$ cat config.mk
export PLATFORM = asap7
export DESIGN_NAME = adc_display_driver
export DESIGN_NICKNAME = d
export VERILOG_FILES = /design/src/rtl/adc_display_driver.sv
export SDC_FILE = /design/constraint.sdc
export NUM_CORES = 1
export LEC_CHECK = 0
export BUFFER_PORTS_ARGS = -buffer_cell BUFx2_ASAP7_75t_R
export CORE_MARGIN = 1.5
export CORE_UTILIZATION = 54
export CORNER = TC
export DETAILED_ROUTE_END_ITERATION = 8
export MAX_ROUTING_LAYER = M5
export PLACE_DENSITY = 0.75
export SETUP_SLACK_MARGIN = 40.0
export SLEW_MARGIN = 30
export SYNTH_ARGS = -nofsm -noshare
export SYNTH_HDL_FRONTEND = slang
export SYNTH_SLANG_ARGS = --single-unit
$ cat constraint.sdc
# times in ps, capacitances in fF
create_clock -name clk -period 305 [get_ports clk]
set_clock_uncertainty 20 [all_clocks]
set_input_delay 30.5 -clock clk [delete_from_list [all_inputs] [get_ports clk]]
set_output_delay 30.5 -clock clk [all_outputs]
set_load 1 [all_outputs]
$ cat src/rtl/adc_display_driver.sv
// Four-digit common-anode seven-segment driver for the ADC conversion word.
// Latches the word at a slow update rate and scans its nibbles onto the digits.
module adc_display_driver #(
  parameter int REFRESH_COUNT = 100000,
  parameter int UPDATE_COUNT  = 25000000
) (
  input  logic        clk,
  input  logic        reset,
  input  logic [15:0] adc_value,
  input  logic        hold,
  input  logic        blank_en,
  input  logic        dp_en,
  input  logic [1:0]  dp_sel,
  output logic [3:0]  anode_n,
  output logic [6:0]  seg_n,
  output logic        dp_n,
  output logic        update_pulse
);

  localparam int REF_W = (REFRESH_COUNT > 2) ? $clog2(REFRESH_COUNT) : 1;
  localparam int UPD_W = (UPDATE_COUNT > 2) ? $clog2(UPDATE_COUNT) : 1;
  localparam logic [REF_W-1:0] REF_LAST = REF_W'(REFRESH_COUNT - 1);
  localparam logic [UPD_W-1:0] UPD_LAST = UPD_W'(UPDATE_COUNT - 1);

  // Hex nibble to active-low segments {g,f,e,d,c,b,a}.
  function automatic logic [6:0] hex_to_seg(input logic [3:0] nib);
    logic [6:0] seg;
    case (nib)
      4'h0:    seg = 7'b1000000;
      4'h1:    seg = 7'b1111001;
      4'h2:    seg = 7'b0100100;
      4'h3:    seg = 7'b0110000;
      4'h4:    seg = 7'b0011001;
      4'h5:    seg = 7'b0010010;
      4'h6:    seg = 7'b0000010;
      4'h7:    seg = 7'b1111000;
      4'h8:    seg = 7'b0000000;
      4'h9:    seg = 7'b0010000;
      4'hA:    seg = 7'b0001000;
      4'hB:    seg = 7'b0000011;
      4'hC:    seg = 7'b1000110;
      4'hD:    seg = 7'b0100001;
      4'hE:    seg = 7'b0000110;
      default: seg = 7'b0001110;
    endcase
    return seg;
  endfunction

  logic [REF_W-1:0] ref_cnt_p0;
  logic [UPD_W-1:0] upd_cnt_p0;
  logic [1:0]       digit_sel_p0;
  logic [15:0]      disp_reg_p0;

  logic             ref_tc_p0;
  logic             upd_tc_p0;
  logic             load_p0;
  logic [3:0]       nibble_p0;
  logic [3:0]       lead_zero_p0;
  logic             keep_p0;
  logic             blank_p0;
  logic [3:0]       anode_p0;
  logic [6:0]       seg_p0;
  logic             dp_p0;

  // stage p0: counters, display register and combinational digit decode
  always_comb begin
    ref_tc_p0 = (ref_cnt_p0 == REF_LAST);
    upd_tc_p0 = (upd_cnt_p0 == UPD_LAST);
    load_p0   = upd_tc_p0 && !hold;

    nibble_p0 = disp_reg_p0[{digit_sel_p0, 2'b00} +: 4];

    // A digit is a leading zero when it and every digit to its left are zero.
    lead_zero_p0    = 4'b0000;
    lead_zero_p0[3] = (disp_reg_p0[15:12] == 4'h0);
    lead_zero_p0[2] = lead_zero_p0[3] && (disp_reg_p0[11:8] == 4'h0);
    lead_zero_p0[1] = lead_zero_p0[2] && (disp_reg_p0[7:4] == 4'h0);

    // Digits from the decimal point rightwards stay lit so "0.05" keeps its zeros.
    keep_p0  = dp_en && (digit_sel_p0 <= dp_sel);
    blank_p0 = blank_en && lead_zero_p0[digit_sel_p0] && !keep_p0;

    anode_p0 = ~(4'b0001 << digit_sel_p0);
    seg_p0   = blank_p0 ? 7'h7F : hex_to_seg(nibble_p0);
    dp_p0    = !(dp_en && (digit_sel_p0 == dp_sel));
  end

  always_ff @(posedge clk) begin
    if (reset) begin
      ref_cnt_p0   <= '0;
      upd_cnt_p0   <= '0;
      digit_sel_p0 <= 2'd0;
      disp_reg_p0  <= 16'h0000;
    end else begin
      ref_cnt_p0 <= ref_tc_p0 ? '0 : ref_cnt_p0 + 1'b1;
      upd_cnt_p0 <= upd_tc_p0 ? '0 : upd_cnt_p0 + 1'b1;
      if (ref_tc_p0) digit_sel_p0 <= digit_sel_p0 + 2'd1;
      if (load_p0)   disp_reg_p0  <= adc_value;
    end
  end

  // stage p1: registered active-low pin drivers
  always_ff @(posedge clk) begin
    if (reset) begin
      anode_n      <= 4'b1111;
      seg_n        <= 7'h7F;
      dp_n         <= 1'b1;
      update_pulse <= 1'b0;
    end else begin
      anode_n      <= anode_p0;
      seg_n        <= seg_p0;
      dp_n         <= dp_p0;
      update_pulse <= load_p0;
    end
  end

endmodule

==> impl_metrics.env <==
export IMPL_syn_nets=381
export IMPL_start_util=0.556
export IMPL_final_core_util=0.749
export IMPL_hold_violations=0
export IMPL_violations="negative setup slack"
export IMPL_grt_pass1_vias=3586
export IMPL_wl_m2_um=402
export IMPL_layout_nets=532
export IMPL_synth_largest_area_cell="DFFHQNx1"
export IMPL_grt_pass1_wl_mm=1.57
export IMPL_syn_mean_instance_area_um2=0.141
export IMPL_path_clk_slew_ps=43
export IMPL_core_area_um2=90.8
export IMPL_diodes=0
export IMPL_irDropWorstVdd_uv=4510
export IMPL_path_cells="OR5x1 > OR4x2 > OR4x1 > XOR2x2 > AND2x2"
export IMPL_area_growth_pct=34.7
export IMPL_first_pass_iters=4
export IMPL_cts_tree="built"
export IMPL_critical_path_buf_inv_count=0
export IMPL_synth_commonest_cells="DFFHQNx1, NAND2x1, AND3x1, INVx1, OA211x2"
export IMPL_clockBufferDepth=2
export IMPL_report_power_total_w=0.000557
export IMPL_row_count=35
export IMPL_fillers=388
export IMPL_place_ws_ps=-19.8
export IMPL_critical_path_class="reg -> reg"
export IMPL_synth_warnings=1
export IMPL_fin_ws_ps=-11.6
export IMPL_gr_total_overflow=0
export IMPL_die_area_um2=161
export IMPL_cts_max_level=3
export IMPL_async_flop_share=0
export IMPL_synth_distinct_cells=36
export IMPL_cp_arrival_ps=351
export IMPL_worst_slew_pin_slew_ps=62.8
export IMPL_via_count=3850
export IMPL_dpl_hpwl_um=603
export IMPL_path_delay_family="simple AND/OR/NAND/NOR gates"
export IMPL_syn_inst=358
export IMPL_synth_most_common_cell="DFFHQNx1"
export IMPL_cp_slowest_cell="DFFHQNx1"
export IMPL_grt_max_degree=33
export IMPL_min_path_type="in -> reg"
export IMPL_drv_cap=0
export IMPL_synthFlopType="DFFHQNx1"
export IMPL_clk_latency_ps=67
export IMPL_status="complete, but fails checks"
export IMPL_wirelength_mm=1.01
export IMPL_ys_ff_latch=73
export IMPL_cp_end_kind="flop"
export IMPL_cp_required_ps=339
export IMPL_final_seq_area_um2=21.3
export IMPL_avgRoutedWirePerCell_um=1.73
export IMPL_yosysSeqAreaShare=0.421
export IMPL_relSlewSlack=0.804
export IMPL_p_leak_nw=75.6
export IMPL_r2r_slack_ps=-12
export IMPL_wl_m3_um=512
export IMPL_hold_slack_ps=2.50
export IMPL_gp_congestion=0.551
export IMPL_cts_root_buf="BUFx2"
export IMPL_die_w_um=12.7
export IMPL_p_per_area_nw_per_um2=8190
export IMPL_drc=0
export IMPL_synth_top_area_frac=0.421
export IMPL_fin_crit_sh=1.04
export IMPL_synthesis_area_um2=50.5
export IMPL_yosys_top_cells_area="DFFHQNx1, NAND2x1, AND3x1"
export IMPL_boundaryPins=36
export IMPL_setup_viol=23
export IMPL_crit_path_start_kind="flop"
export IMPL_drtIter0Drc=127
export IMPL_rsz0062_at_grt="true"
export IMPL_maxSlewViolCount=0
export IMPL_max_freq_ghz=3.16
export IMPL_cp_max_fo=7
export IMPL_antenna_left=0
export IMPL_cts_buffers=9
export IMPL_routed_via_density=6.59
export IMPL_layout_drive_gt1_share=0.533
export IMPL_wl_m4_um=69
export IMPL_multi_input_area_um2=27.8
export IMPL_die_h_um=12.7
export IMPL_slowest_delay_ps=60
export IMPL_period_needed_ps=317
export IMPL_port_buffers=35
export IMPL_grt_usage=0.0937
export IMPL_clock_sinks=73
[where the power goes]
| group | internal (W) | total, W | switching [W] |
|---|---|---|---|
| Combinational | 0.0000229 | 0.0000381 | 0.0000152 |
| Clock | 0.000127 | 0.000234 | 0.000108 |
| Sequential | 0.000283 | 0.000285 | 0.00000141 |
| Total | 0.000433 | 0.000557 | 0.000124 |
[repair_timing]
action / 4_1_cts / 5_1_grt
hold endpoints to repair: 24 / 6
gates cloned: 2 / 3
setup buffers: 24 / 9
setup endpoints to repair: 65 / 65
pin swaps: 36 / 25
resized for setup: 25 / 12
hold buffers: 39 / 6
[cell type report]
cell class | instances | area share
Inverter | 27 | 0.0193
Timing Repair Buffer | 155 | 0.196
Tap cell | 70 | 0.0300
Clock buffer | 13 | 0.0285
Clock inverter | 3 | 0.00386
Multi-Input combinational cell | 243 | 0.409
Sequential cell | 73 | 0.313
[state kept, by name (all words and copies together) (netlist names)]
| name | count |
|---|---|
| upd_cnt_p0 | 25 |
| ref_cnt_p0 | 17 |
| disp_reg_p0 | 16 |
| seg_n | 7 |
| anode_n | 4 |
| digit_sel_p0 | 2 |
| dp_n | 1 |
| update_pulse | 1 |
[per-stage QoR]
step,instances,TNS (ps),area [um^2]
6_report,584,-103,68.0
5_1_grt,584,-314,68.0
4_1_cts,566,-45.0,65.9
3_5_place_dp,485,-146,57.4
3_3_place_gp,485,-88.5,57.4
2_1_floorplan,358,-391,51.4
[final timing paths]
path	startpoint	end	cells after the start
setup / recovery	upd_cnt_p0[4]$_SDFF_PP0_	upd_cnt_p0[19]$_SDFF_PP0_	5
hold / removal	adc_value[14]	disp_reg_p0[14]$_SDFFE_PP0P_	4
setup reg to reg	upd_cnt_p0[4]$_SDFF_PP0_	upd_cnt_p0[19]$_SDFF_PP0_	5
hold reg to reg	upd_cnt_p0[22]$_SDFF_PP0_	upd_cnt_p0[22]$_SDFF_PP0_	2
[cells by family after synthesis]
kind of cell / after synthesis / share of synthesized area
and+or+nand+nor: 162 / 0.293
DFF: 73 / 0.421
AOI/OAI and AO/OA: 63 / 0.176
buffers and inverters: 44 / 0.0589
xor gates and xnor gates: 15 / 0.0479
adders and majority gates: 1 / 0.00260
[layout by cell type, fill, tap and decap left out, drive strengths merged]
master  synthesis  routed
DFFHQN         73      73
BUF            17     168
AOI21           1       1
OA211          23      23
AO211           7       7
OR3            19      19
OR4            14      14
AND5            1       1
OA222           1       1
OA31            1       1
AOI22           1       1
OR5             8       8
AOI211          3       3
MAJ             1       1
OR2             9       9
XNOR2           6       6
AO31            4       4
INV            27      30
OAI21          12      12
AO221           2       2
NAND2          44      44
AND4            6       6
AO22            1       1
XOR2            9       9
AND3           36      36
OA21            3       3
NOR2            6       7
AO21            4       4
AND2           19      20
[worst min-delay path, stage by stage]
cell and delay, ps:
BUFx2 15, BUFx2 17, BUFx2 17, OA211x2 30
[routing by layer]
layer,vias to the layer above,track usage,share of wire
M7,-,-,0
M6,0,-,0
M5,0,0.0224,0.028
M4,34,0.0164,0.068
M3,191,0.148,0.51
M2,2056,0.163,0.40
M1,1569,-,-
No activity file was read; power rests on OpenSTA's default activity.
